### src/rtl/div_pkg.sv
// Shared definitions for the sequential restoring divider.
package div_pkg;

  // Sequencer states: IDLE waits for start, RUN iterates, DONE flags completion.
  typedef enum logic [1:0] {
    IDLE = 2'd0,
    RUN  = 2'd1,
    DONE = 2'd2
  } div_state_e;

  // Default operand width of the ALU divider.
  localparam int DIV_WIDTH = 4;

  // Iteration counter width for the default operand width.
  localparam int CNT_W = $clog2(DIV_WIDTH);

  // Quotient reported on divide-by-zero (all ones).
  localparam logic [DIV_WIDTH-1:0] DBZ_QUOTIENT = '1;

  // Iteration counter width for an arbitrary operand width (at least one bit).
  function automatic int cnt_width(input int w);
    return (w < 2) ? 1 : $clog2(w);
  endfunction

endpackage

### src/rtl/div_sub_step.sv
// One trial subtraction of the restoring divider: shifted - {0, divisor}.
// Built as a ripple of full adders on the inverted divisor with carry-in 1;
// a missing carry-out means the subtraction borrowed.
module div_sub_step
  import div_pkg::*;
#(
  parameter int WIDTH = DIV_WIDTH
) (
  input  logic [WIDTH:0]   shifted,
  input  logic [WIDTH-1:0] divisor,
  output logic [WIDTH:0]   diff,
  output logic             borrow
);

  logic [WIDTH:0]   divisor_n;
  logic [WIDTH+1:0] carry;

  assign divisor_n = ~{1'b0, divisor};
  assign carry[0]  = 1'b1;

  for (genvar i = 0; i <= WIDTH; i++) begin : g_fa
    one_bit_full_adder u_fa (
      .a    (shifted[i]),
      .b    (divisor_n[i]),
      .cin  (carry[i]),
      .sum  (diff[i]),
      .cout (carry[i+1])
    );
  end

  assign borrow = ~carry[WIDTH+1];

endmodule

### src/rtl/one_bit_full_adder.sv
// Single full-adder cell, shared with the ripple-carry add/subtract datapath.
module one_bit_full_adder (
  input  logic a,
  input  logic b,
  input  logic cin,
  output logic sum,
  output logic cout
);

  assign sum  = a ^ b ^ cin;
  assign cout = (a & b) | (a & cin) | (b & cin);

endmodule

### src/rtl/four_bit_seq_divider.sv
// Sequential restoring divider: one quotient bit per clock, start/done handshake.
module four_bit_seq_divider
  import div_pkg::*;
#(
  parameter int WIDTH = DIV_WIDTH
) (
  input  logic             clk,
  input  logic             rst,
  input  logic             start,
  input  logic [WIDTH-1:0] dividend,
  input  logic [WIDTH-1:0] divisor,
  output logic             busy,
  output logic             done,
  output logic [WIDTH-1:0] quotient,
  output logic [WIDTH-1:0] remainder,
  output logic             div_by_zero
);

  localparam int CW = cnt_width(WIDTH);
  localparam logic [CW-1:0]    LAST_CNT = CW'(WIDTH - 1);
  localparam logic [WIDTH-1:0] ALL_ONES = '1;

  div_state_e       state_q, state_d;
  logic [WIDTH-1:0] rem_reg, q_reg, div_reg;
  logic [CW-1:0]    cnt;

  logic             accept;
  logic             last_iter;
  logic [WIDTH:0]   shifted;
  logic [WIDTH:0]   trial;
  logic             borrow;
  logic [WIDTH-1:0] next_rem, next_q;
  logic             unused_trial_msb;

  // A new operation may start whenever the sequencer is not iterating.
  assign accept    = start && (state_q != RUN);
  assign last_iter = (cnt == LAST_CNT);

  assign shifted = {rem_reg, q_reg[WIDTH-1]};

  div_sub_step #(.WIDTH(WIDTH)) u_step (
    .shifted (shifted),
    .divisor (div_reg),
    .diff    (trial),
    .borrow  (borrow)
  );

  // Restore the partial remainder when the trial subtraction borrowed.
  assign next_rem = borrow ? shifted[WIDTH-1:0] : trial[WIDTH-1:0];
  assign next_q   = {q_reg[WIDTH-2:0], ~borrow};
  // The trial MSB is always zero when no borrow occurs, so it is not needed.
  assign unused_trial_msb = trial[WIDTH];

  assign busy = (state_q == RUN);
  assign done = (state_q == DONE);

  // State register.
  always_ff @(posedge clk) begin
    if (rst) state_q <= IDLE;
    else     state_q <= state_d;
  end

  // Next-state logic: zero divisor short-circuits straight to DONE.
  always_comb begin
    state_d = state_q;
    unique case (state_q)
      IDLE, DONE: begin
        if (start) state_d = (divisor == '0) ? DONE : RUN;
        else       state_d = IDLE;
      end
      RUN:     state_d = last_iter ? DONE : RUN;
      default: state_d = IDLE;
    endcase
  end

  // Datapath: latch operands on accept, iterate in RUN, publish on completion.
  always_ff @(posedge clk) begin
    if (rst) begin
      rem_reg     <= '0;
      q_reg       <= '0;
      div_reg     <= '0;
      cnt         <= '0;
      quotient    <= '0;
      remainder   <= '0;
      div_by_zero <= 1'b0;
    end else if (accept) begin
      if (divisor == '0) begin
        quotient    <= ALL_ONES;
        remainder   <= dividend;
        div_by_zero <= 1'b1;
      end else begin
        rem_reg <= '0;
        q_reg   <= dividend;
        div_reg <= divisor;
        cnt     <= '0;
      end
    end else if (state_q == RUN) begin
      rem_reg <= next_rem;
      q_reg   <= next_q;
      cnt     <= cnt + 1'b1;
      if (last_iter) begin
        quotient    <= next_q;
        remainder   <= next_rem;
        div_by_zero <= 1'b0;
      end
    end
  end

endmodule
### config.mk
export PLATFORM = ihp-sg13g2
export DESIGN_NAME = four_bit_seq_divider
export DESIGN_NICKNAME = d
export VERILOG_FILES = /design/src/rtl/div_pkg.sv /design/src/rtl/div_sub_step.sv /design/src/rtl/one_bit_full_adder.sv /design/src/rtl/four_bit_seq_divider.sv
export SDC_FILE = /design/constraint.sdc
export NUM_CORES = 1
export LEC_CHECK = 0
export BUFFER_PORTS_ARGS = -buffer_cell sg13g2_buf_2
export CAP_MARGIN = 20
export CORE_MARGIN = 22
export CORE_UTILIZATION = 45
export DETAILED_ROUTE_END_ITERATION = 16
export PLACE_DENSITY_LB_ADDON = 0.25
export SLEW_MARGIN = 20
export SYNTH_ARGS = -nofsm -noshare
export SYNTH_HDL_FRONTEND = slang
export SYNTH_SLANG_ARGS = --single-unit
### constraint.sdc
create_clock -name clk -period 2.83 [get_ports clk]
set_input_delay 0.283 -clock clk [delete_from_list [all_inputs] [get_ports clk]]
set_output_delay 0.283 -clock clk [all_outputs]
set_load 0.01 [all_outputs]
==> run summary, run 1 <==
Die X -> 126 um
period utilization -> 49.5%
DR WL Metal4 -> 190 um
setup repair bufs after CTS -> 0
H-tree Lvls -> 2
sequential area share after synthesis -> 40.1%
Arr. time, crit path -> 1.46 ns
cells after synthesis -> 209
Distinct cells, synth -> 36
hold_ws -> 0.251 ns
num ports -> 22
Worst Tran Pin Value -> 0.374 ns
setup violators final -> 0
final WL -> 5870 um
layout net count -> 274
Metal3 WL -> 2500 um
crit end category -> flip-flop
Worst Skew -> 0.00431 ns
via count -> 1,548
Final Critical Period -> 1.40 ns
Detail Route Antenna Nets -> 0
core area -> 0.00652 mm^2
placed insts -> 256
DRC Markers -> 0
Skew-Pair Late Insertion Delay -> 0.20 ns
Final Util -> 53.1%
DRT Metal2 WL -> 3170 um
register bit total from synthesis -> 25
Clock Sinks -> 25
syn_area_per_cell -> 14.6 um^2
layout cell share with drive strength beyond 1 -> 14.0%
DIE HEIGHT -> 126 um
nature of the critical path startpoint -> flip-flop
Yosys Warn Count -> 1
initial core utilization -> 46.9%
Worst Path Required -> 2.89 ns
hold_buf cts -> 0
CTS tree -> done
antenna violations before repair -> 0
Power Dens Cells -> 216 mW/mm^2
final non-filler cell area -> 0.00346 mm^2
P_leak -> 198 nW
vias in the first global route -> 1,605
outcome -> completed
tap cells -> 0
fmax -> 714 MHz
max-fanout violation count -> 0
total global routing track utilization -> 5.37%
Post-DP HPWL -> 4660 um
wire per inst -> 22.2 um
drt via density -> 5.86
area growth from synthesis to layout -> 13.2%
Die ar. -> 0.0160 mm^2
highest-count cells in the layout ignoring fill and taps -> 25 x nor2_1, 25 x dfrbpq_1, 25 x tiehi
iteration-0 DRC count of the detailed router -> 98
DP Area -> 0.00337 mm^2
PortBufs -> 21
critical path class -> flip-flop to flip-flop
number of max-cap violations -> 0
Clock Tree Buf Depth -> 2
largest net degree at the start of global routing -> 9
Pre-antenna DRT Iters -> 4
worst min path class -> primary input to flip-flop
antenna cells -> 0
root buffer cell -> buf_4
final hold violation count -> 0
row count -> 21
number of gates resized after cts -> 0
grt ovf -> 0
Slew Viols, Final -> 0
GPL Wtd Cong -> 0.476
Finished Layout Cells -> 264
CTS buffer count -> 5
RSZ-0062 raised after global routing -> no
register clock-pin slew on the reported worst setup and hold paths -> 0.05 ns
Synth Cell Area -> 0.00306 mm^2
VDD IR-drop max -> 2.36 mV
first-pass GRT wire length -> 9680 um
setup_tns -> 0 ns
crit path max fanout -> 8
Slew HR -> 85.1%
per-layer routing:
| layer | vias to the layer above | GRT usage (%) | part of all wire [%] |
|---|---|---|---|
| Metal1 | 833 | - | - |
| Metal2 | 678 | 14.3 | 54 |
| Metal3 | 35 | 7.99 | 43 |
| Metal5 | - | 0 | 0.034 |
| Metal4 | 2 | 0 | 3.2 |
stage by stage:
stage / total power [mW] / worst slack (ns)
5_1_grt: 0.775 / 1.34
3_3_place_gp: 0.602 / 1.46
4_1_cts: 0.752 / 1.43
3_5_place_dp: 0.602 / 1.43
6_report: 0.747 / 1.43
2_1_floorplan: 0.581 / 1.73
kinds of logic after synthesis:
| kind of cell | after synthesis | share of synthesized area (%) |
|---|---|---|
| compound gates | 35 | 11.7 |
| xor+xnor | 1 | 0.475 |
| buf+inv | 16 | 5.46 |
| flops | 25 | 40.1 |
| mux | 6 | 3.56 |
| other cells | 1 | 0.237 |
| simple gates | 125 | 38.5 |
path summary, 6_finish.rpt:
path	startpoint	endpoint	slack, ns	depth (start not counted)
setup / recovery	q_reg[3]	remainder[1]	1.43	5
hold / removal	rst	quotient[2]	0.25	2
setup reg to reg	q_reg[3]	remainder[1]	1.43	5
hold reg to reg	quotient[0]	quotient[0]	0.31	2
where the power goes:
part / total [mW] / internal (mW) / switching (mW)
Sequential: 0.504 / 0.495 / 0.00921
Combinational: 0.0930 / 0.0375 / 0.0555
Clock: 0.150 / 0.0686 / 0.0814
critical path, stage by stage, from the launching register on:
cell and delay [ns]:
dfrbpq_1 0.24, nand3b_1 0.22, nand3_1 0.13, nand4_1 0.36, and4_1 0.20, nor4_2 0.11
cell type report:
type / count / area [um^2]
tie: 25 / 181
clock buffer: 5 / 72.6
fill: 398 / 3050
clock inverter: 3 / 16.3
timing repair buffer: 32 / 270
sequential: 25 / 1220
inverter: 7 / 38.1
multi-input combinational: 167 / 1660
synth_stat cells, drive strengths merged:
master   n  area (um^2)
nor2    26          192
nor3    12          116
or2      4         39.9
nand3   11         99.8
or4      2         29.0
a22oi    4         43.4
dfrbpq  25         1220
nor2b   10         98.0
and4     4         58.1
inv      7         38.1
a21oi   18          169
xnor2    1         14.5
nand4    2         21.8
nand2b   9         87.1
nand2   24          178
nor4     4         65.3
tiehi    1         7.26
mux2     6          109
a21o     2         25.4
and3     2         25.4
buf      9          129
nand3b   8          102
and2     7         63.5
a221oi   4         58.1
o21ai    7         63.5
Power figures use the tool's default switching activity.
==> run 2, diff against run 1 <==
Settings changed: ABC_AREA set to 1.
Clock period 2.83 ns to 1.34 ns, I/O delays scaled along.
==> run 2 against run 1 <==
Sequential share of layout area rose by 7.7 points. First-iteration DRC count rose by 8.2%. Design area fell by 18%. Sequential power rose by 120%. Clock power rose by 110%. Synthesized cell count fell by 25%. Register-to-register slack got worse by 1.3 ns. Fmax rose by 12%. Hold slack got worse by 0.16 ns. Final cell count fell by 17%. Critical path depth rose by 6. Clock skew barely moved. Largest power group unchanged. Highest routed layer is now Metal4.
==> run summary, run 2 <==
stages on the worst setup path -> 11 (+6)
Clock Sinks -> 25 (unchanged)
H-tree Lvls -> 2 (unchanged)
final WL -> 4300 um (-27%)
outcome -> completed
Yosys Warn Count -> 1 (unchanged)
WHS Path Cells -> 2 (unchanged)
Finished Layout Cells -> 218 (-17%)
syn_area_per_cell -> 14.8 um^2 (+0.89%)
Pre-antenna DRT Iters -> 4 (unchanged)
# fillers -> 275 (-31%)
worst min path class -> primary input to flip-flop
Pwr Total -> 1.60 mW (+110%)
layout net count -> 228 (-17%)
Power Dens Cells -> 560 mW/mm^2 (+160%)
Crit-path slowest cell -> dfrbpq_2
crit end category -> flip-flop
tap cells -> 0 (unchanged)
DIE HEIGHT -> 116 um (-8.4%)
num ports -> 22 (unchanged)
placed insts -> 207 (-19%)
top cell family by delay on the critical path -> simple AND/OR/NAND/NOR gates
iteration-0 DRC count of the detailed router -> 106 (+8.2%)
row count -> 18 (-14%)
Slew Viols, Final -> 0 (unchanged)
RSZ-0062 raised after global routing -> yes
Worst R2R Path Depth -> 11 (+6)
DRC Markers -> 0 (unchanged)
antenna cells -> 0 (unchanged)
Die ar. -> 0.0134 mm^2 (-16%)
via count -> 1,184 (-24%)
Clock Tree Buf Depth -> 2 (unchanged)
Worst Path Required -> 1.41 ns (-1.48 ns)
Critical Path Most Common Cell -> nand3_1
Detail Route Antenna Nets -> 0 (unchanged)
highest-count cells in the layout ignoring fill and taps -> 29 x a21oi_1, 25 x o21ai_1, 25 x tiehi
Arr. time, crit path -> 1.32 ns (-0.14 ns)
commonest non-fill, non-tap cell in the layout -> a21oi_1
total global routing track utilization -> 4.61% (-0.76 points)
max-fanout violation count -> 0 (unchanged)
hold_ws -> 0.0895 ns (-0.161 ns)
top cells by area, synth -> dfrbpq_1 53%, a21oi_1 12%, o21ai_1 9.8%
P_leak -> 136 nW (-31%)
first-pass GRT wire length -> 6900 um (-29%)
initial core utilization -> 47.6% (+0.69 points)
core area -> 0.00487 mm^2 (-25%)
area of the multi-input gates -> 938 um^2 (-43%)
fmax -> 799 MHz (+12%)
Slew HR -> 93.2% (+8.1 points)
antenna violations before repair -> 0 (unchanged)
Critical Path, Cell by Cell -> inv_2, nand3_1, nand2_1, nand3_1, nand2_2, nand2_1, a21oi_2, nand2_2, nand3_1, nand3_1, a21oi_2
DP Area -> 0.00273 mm^2 (-19%)
nature of the critical path startpoint -> flip-flop
crit path max fanout -> 7 (-1)
VDD IR-drop max -> 7.05 mV (+200%)
area growth from synthesis to layout -> 23.1%
CP max stage delay -> 0.21 ns (-0.15 ns)
Final Critical Period -> 1.25 ns (-0.149 ns)
Place WS -> 0.0939 ns (-1.33 ns)
Synth Cell Area -> 0.00232 mm^2 (-24%)
CP Buf/Inv Count -> 1 (+1)
grt ovf -> 0 (unchanged)
largest net degree at the start of global routing -> 9 (unchanged)
Distinct cells, synth -> 19 (-47%)
register clock-pin slew on the reported worst setup and hold paths -> 0.05 ns (about the same)
post-synth top area share -> 52.9% (+13 points)
dominant cell type by area after synthesis -> dfrbpq_1
CTS buffer count -> 5 (unchanged)
setup_tns -> 0 ns (unchanged)
vias in the first global route -> 1,084 (-32%)
most frequent cell after synthesis -> a21oi_1
Final Util -> 58.6% (+5.5 points)
hold_buf cts -> 0 (unchanged)
Die X -> 116 um (-8.4%)
Most used DFF post-synth -> dfrbpq_1
Worst Tran Pin Value -> 0.171 ns (-0.203 ns)
PortBufs -> 21 (unchanged)
final non-filler cell area -> 0.00285 mm^2 (-18%)
root buffer cell -> buf_4
final hold violation count -> 0 (unchanged)
number of max-cap violations -> 0 (unchanged)
register bit total from synthesis -> 25 (unchanged)
GPL Wtd Cong -> 0.503 (+5.8%)
drt via density -> 5.43 (-7.4%)
wire per inst -> 19.7 um (-11%)
sequential area share after synthesis -> 52.9% (+13 points)
CTS tree -> done
PnR worst setup slack -> 0.0891 ns (-1.34 ns)
area occupied by registers -> 0.00123 mm^2 (+0.30%)
setup violators final -> 0 (unchanged)
Post-DP HPWL -> 3450 um (-26%)
critical path class -> flip-flop to flip-flop
Worst Skew -> 0.00440 ns (+0.0000995 ns)
layout cell share with drive strength beyond 1 -> 18.8% (+4.8 points)
Commonest cells post-synth -> 30 x a21oi_1, 25 x dfrbpq_1, 25 x o21ai_1, 20 x inv_1, 19 x nand2_1
period utilization -> 93.4% (+44 points)
cells after synthesis -> 157 (-25%)
Skew-Pair Late Insertion Delay -> 0.19 ns (about the same)
[run 2: metal layers]
metal	global-route usage, %	up-vias	routed length, um
Metal1	-	638	-
Metal2	13.1	496	2390
Metal3	6.24	50	1720
Metal4	0	0	196
Metal5	0	-	0
[run 2: final timing paths]
kind	startpoint	endpoint	slack (ns)
max	q_reg[3]	remainder[0]	0.09
min	rst	div_by_zero	0.09
max reg2reg	q_reg[3]	remainder[0]	0.09
min reg2reg	div_by_zero	div_by_zero	0.31
[run 2: logic make-up after synthesis]
family / Yosys count / synth area share (%)
AO/OA/AOI/OAI: 57 / 22.8
buffers and inverters: 27 / 6.89
flip-flops: 25 / 52.9
other: 1 / 0.313
AND/OR/NAND/NOR: 47 / 17.1
[run 2: layout make-up]
class,instances,area share [%]
Sequential cell,25,43.1
Inverter,24,4.83
Clock buffer,5,2.54
Multi-Input combinational cell,104,32.9
Clock inverter,3,0.573
Timing Repair Buffer,32,9.73
Tie cell,25,6.36
[run 2: power by group]
part	switching [mW]	internal, mW	total (mW)
clock network	0.166	0.145	0.310
registers	0.0213	1.07	1.09
logic	0.127	0.0709	0.198
total	0.314	1.28	1.60
[run 2: repair_timing]
item,in CTS,in global routing
resized for setup,0,5
endpoints found under the setup margin,0,11
endpoints found under the hold margin,0,0
setup buffers,0,3
==> run 3, diff against run 2 <==
Settings changed: ABC_AREA 1 to unset.
==> run 3 against run 2 <==
Largest cell class is now multi-input combinational cells. Worst setup slack gained 0.067 ns. Register-to-register slack gained 0.07 ns. Clock-buffer cell count is the same. Clock skew grew 0.0010 ns. Design area grew 24%. Clock power is essentially flat. Final cell count grew 25%. Core utilization shrank 4.5 points. Sequential share of layout area shrank 8.3 points. Wire length grew 37%. Global-route usage grew 0.68 points. Flip-flop and latch count is the same.
==> run summary, run 3 (same netlist as run 1, synthesis figures left out) <==
antenna violations before repair -> 0 (unchanged)
worst min path class -> primary input to flip-flop
core area -> 0.00652 mm^2 (+34%)
setup_tns -> 0 ns (unchanged)
Detail Route Antenna Nets -> 0 (unchanged)
iteration-0 DRC count of the detailed router -> 95 (-10%)
vias in the first global route -> 1,639 (+51%)
Slew HR -> 88.5% (-4.7 points)
crit path max fanout -> 8 (+1)
DRT Metal2 WL -> 3090 um (+29%)
Critical Path, Cell by Cell -> nand3b_1, nand3_1, nand4_1, buf_2, and4_1, nor4_2
CTS buffer count -> 5 (unchanged)
number of max-cap violations -> 0 (unchanged)
fmax -> 845 MHz (+5.6%)
crit end category -> flip-flop
Comb pwr share -> 13.1% (+0.7 points)
RR Endpoint -> remainder[0]
Pwr Total -> 1.58 mW (-1.0%)
via count -> 1,574 (+33%)
initial core utilization -> 46.9% (-0.69 points)
Crit-path slowest cell -> dfrbpq_1
period utilization -> 88.4% (-5.0 points)
num ports -> 22 (unchanged)
Clock Sinks -> 25 (unchanged)
WHS Path Cells -> 2 (unchanged)
DR WL Metal4 -> 173 um (-12%)
min-delay src -> rst
Die X -> 126 um (+9.2%)
critical path class -> flip-flop to flip-flop
wire per inst -> 21.6 um (+9.7%)
Worst R2R Setup Slack -> 0.16 ns (+0.07 ns)
PortBufs -> 21 (unchanged)
Clock Tree Buf Depth -> 2 (unchanged)
top cell family by delay on the critical path -> simple AND/OR/NAND/NOR gates
drt via density -> 5.79 (+6.5%)
grt ovf -> 0 (unchanged)
number of gates resized after cts -> 0 (unchanged)
Worst Skew -> 0.00542 ns (+0.00101 ns)
setup violators final -> 0 (unchanged)
CTS tree -> done
Worst Path Required -> 1.40 ns (about the same)
register clock-pin slew on the reported worst setup and hold paths -> 0.05 ns (about the same)
H-tree Lvls -> 2 (unchanged)
reg2reg start -> div_reg[0]
highest-count cells in the layout ignoring fill and taps -> 25 x nor2_1, 25 x dfrbpq_1, 25 x tiehi
antenna cells -> 0 (unchanged)
first-pass GRT wire length -> 9480 um (+37%)
RSZ-0062 raised after global routing -> no
largest net degree at the start of global routing -> 9 (unchanged)
Arr. time, crit path -> 1.24 ns (-0.08 ns)
Post-DP HPWL -> 4830 um (+40%)
tap cells -> 0 (unchanged)
WHS Endpoint -> q_reg[3]
Power Dens Cells -> 448 mW/mm^2 (-20%)
area growth from synthesis to layout -> 15.3%
final hold violation count -> 0 (unchanged)
layout cell share with drive strength beyond 1 -> 14.3% (-4.5 points)
outcome -> completed
total global routing track utilization -> 5.29% (+0.68 points)
Final Critical Period -> 1.18 ns (-0.0668 ns)
DR top layer -> Metal4
Worst R2R Path Depth -> 6 (-5)
max-fanout violation count -> 0 (unchanged)
Pre-antenna DRT Iters -> 4 (unchanged)
Sequential Power Share -> 67.2% (-1.0 points)
clock group share of total power -> 19.6% (about the same)
Slew Viols, Final -> 0 (unchanged)
Worst Tran Pin Value -> 0.289 ns (+0.118 ns)
DIE HEIGHT -> 126 um (+9.2%)
root buffer cell -> buf_4
layout net count -> 282 (+24%)
DRC Markers -> 0 (unchanged)
setup repair bufs after CTS -> 0 (unchanged)
Skew-Pair Late Insertion Delay -> 0.19 ns (about the same)
Die ar. -> 0.0160 mm^2 (+19%)
row count -> 21 (+3)
final WL -> 5890 um (+37%)
Metal3 WL -> 2620 um (+53%)
CP max stage delay -> 0.23 ns (+0.02 ns)
hold_buf cts -> 0 (unchanged)
Power Internal -> 1.28 mW (-0.52%)
Switching Fraction -> 19.2% (-0.42 points)
P_leak -> 197 nW (+45%)
CP Buf/Inv Count -> 1 (unchanged)
GPL Wtd Cong -> 0.475 (-5.6%)
switching power -> 0.304 mW (-3.2%)
nature of the critical path startpoint -> flip-flop
VDD IR-drop max -> 2.27 mV (-68%)
## run 3: stage by stage
stage / cell area (um^2) / util, % / setup WS (ns) / hold WS, ns / instances
2_1_floorplan: 3230 / - / 0.239 / 0.240 / 233
3_3_place_gp: 3430 / 52.7 / 0.167 / 0.295 / 264
3_5_place_dp: 3430 / 52.7 / 0.168 / 0.299 / 264
4_1_cts: 3520 / 54.1 / 0.185 / 0.0962 / 272
5_1_grt: 3520 / 54.1 / 0.0591 / 0.0914 / 272
6_report: 3520 / 54.1 / 0.156 / 0.100 / 272
## run 3: worst reg2reg max path, stage by stage, from the launching register on
cell      delay, ns
dfrbpq_1       0.23
nand3b_1       0.21
nand3_1        0.14
nand4_1        0.12
buf_2          0.13
and4_1         0.11
nor4_2         0.10
## run 3: power groups by stage
stage | clock (mW) | sequential, mW | combinational [mW]
after floorplan | 0 | 1.08 | 0.151
after global placement | 0 | 1.08 | 0.202
after detailed placement | 0 | 1.08 | 0.204
after CTS | 0.322 | 1.06 | 0.205
after global routing | 0.344 | 1.06 | 0.230
final | 0.310 | 1.06 | 0.207
## run 3: worst max-delay path by stage
stage | start | cells past startpoint | endpoint | slack (ns)
final | div_reg[0] | 6 | remainder[0] | 0.16
after global routing | q_reg[3] | 6 | remainder[3] | 0.06
after CTS | q_reg[3] | 6 | remainder[3] | 0.18
after detailed placement | divisor[3] | 6 | remainder[2] | 0.17
after global placement | divisor[3] | 6 | remainder[2] | 0.17
after floorplan | div_reg[1] | 6 | remainder[3] | 0.24
## run 3: layout make-up
cell class                      instances  area (um^2)
Clock buffer                            5         72.6
Sequential cell                        25         1220
Clock inverter                          3         16.3
Inverter                                7         38.1
Tie cell                               25          181
Multi-Input combinational cell        167         1660
Timing Repair Buffer                   40          332
Fill cell                             394         2990
## run 3: routing by layer
metal / vias to the layer above / track usage, %
Metal5: - / 0
Metal4: 0 / 0
Metal3: 36 / 8.30
Metal2: 686 / 13.5
Metal1: 852 / -
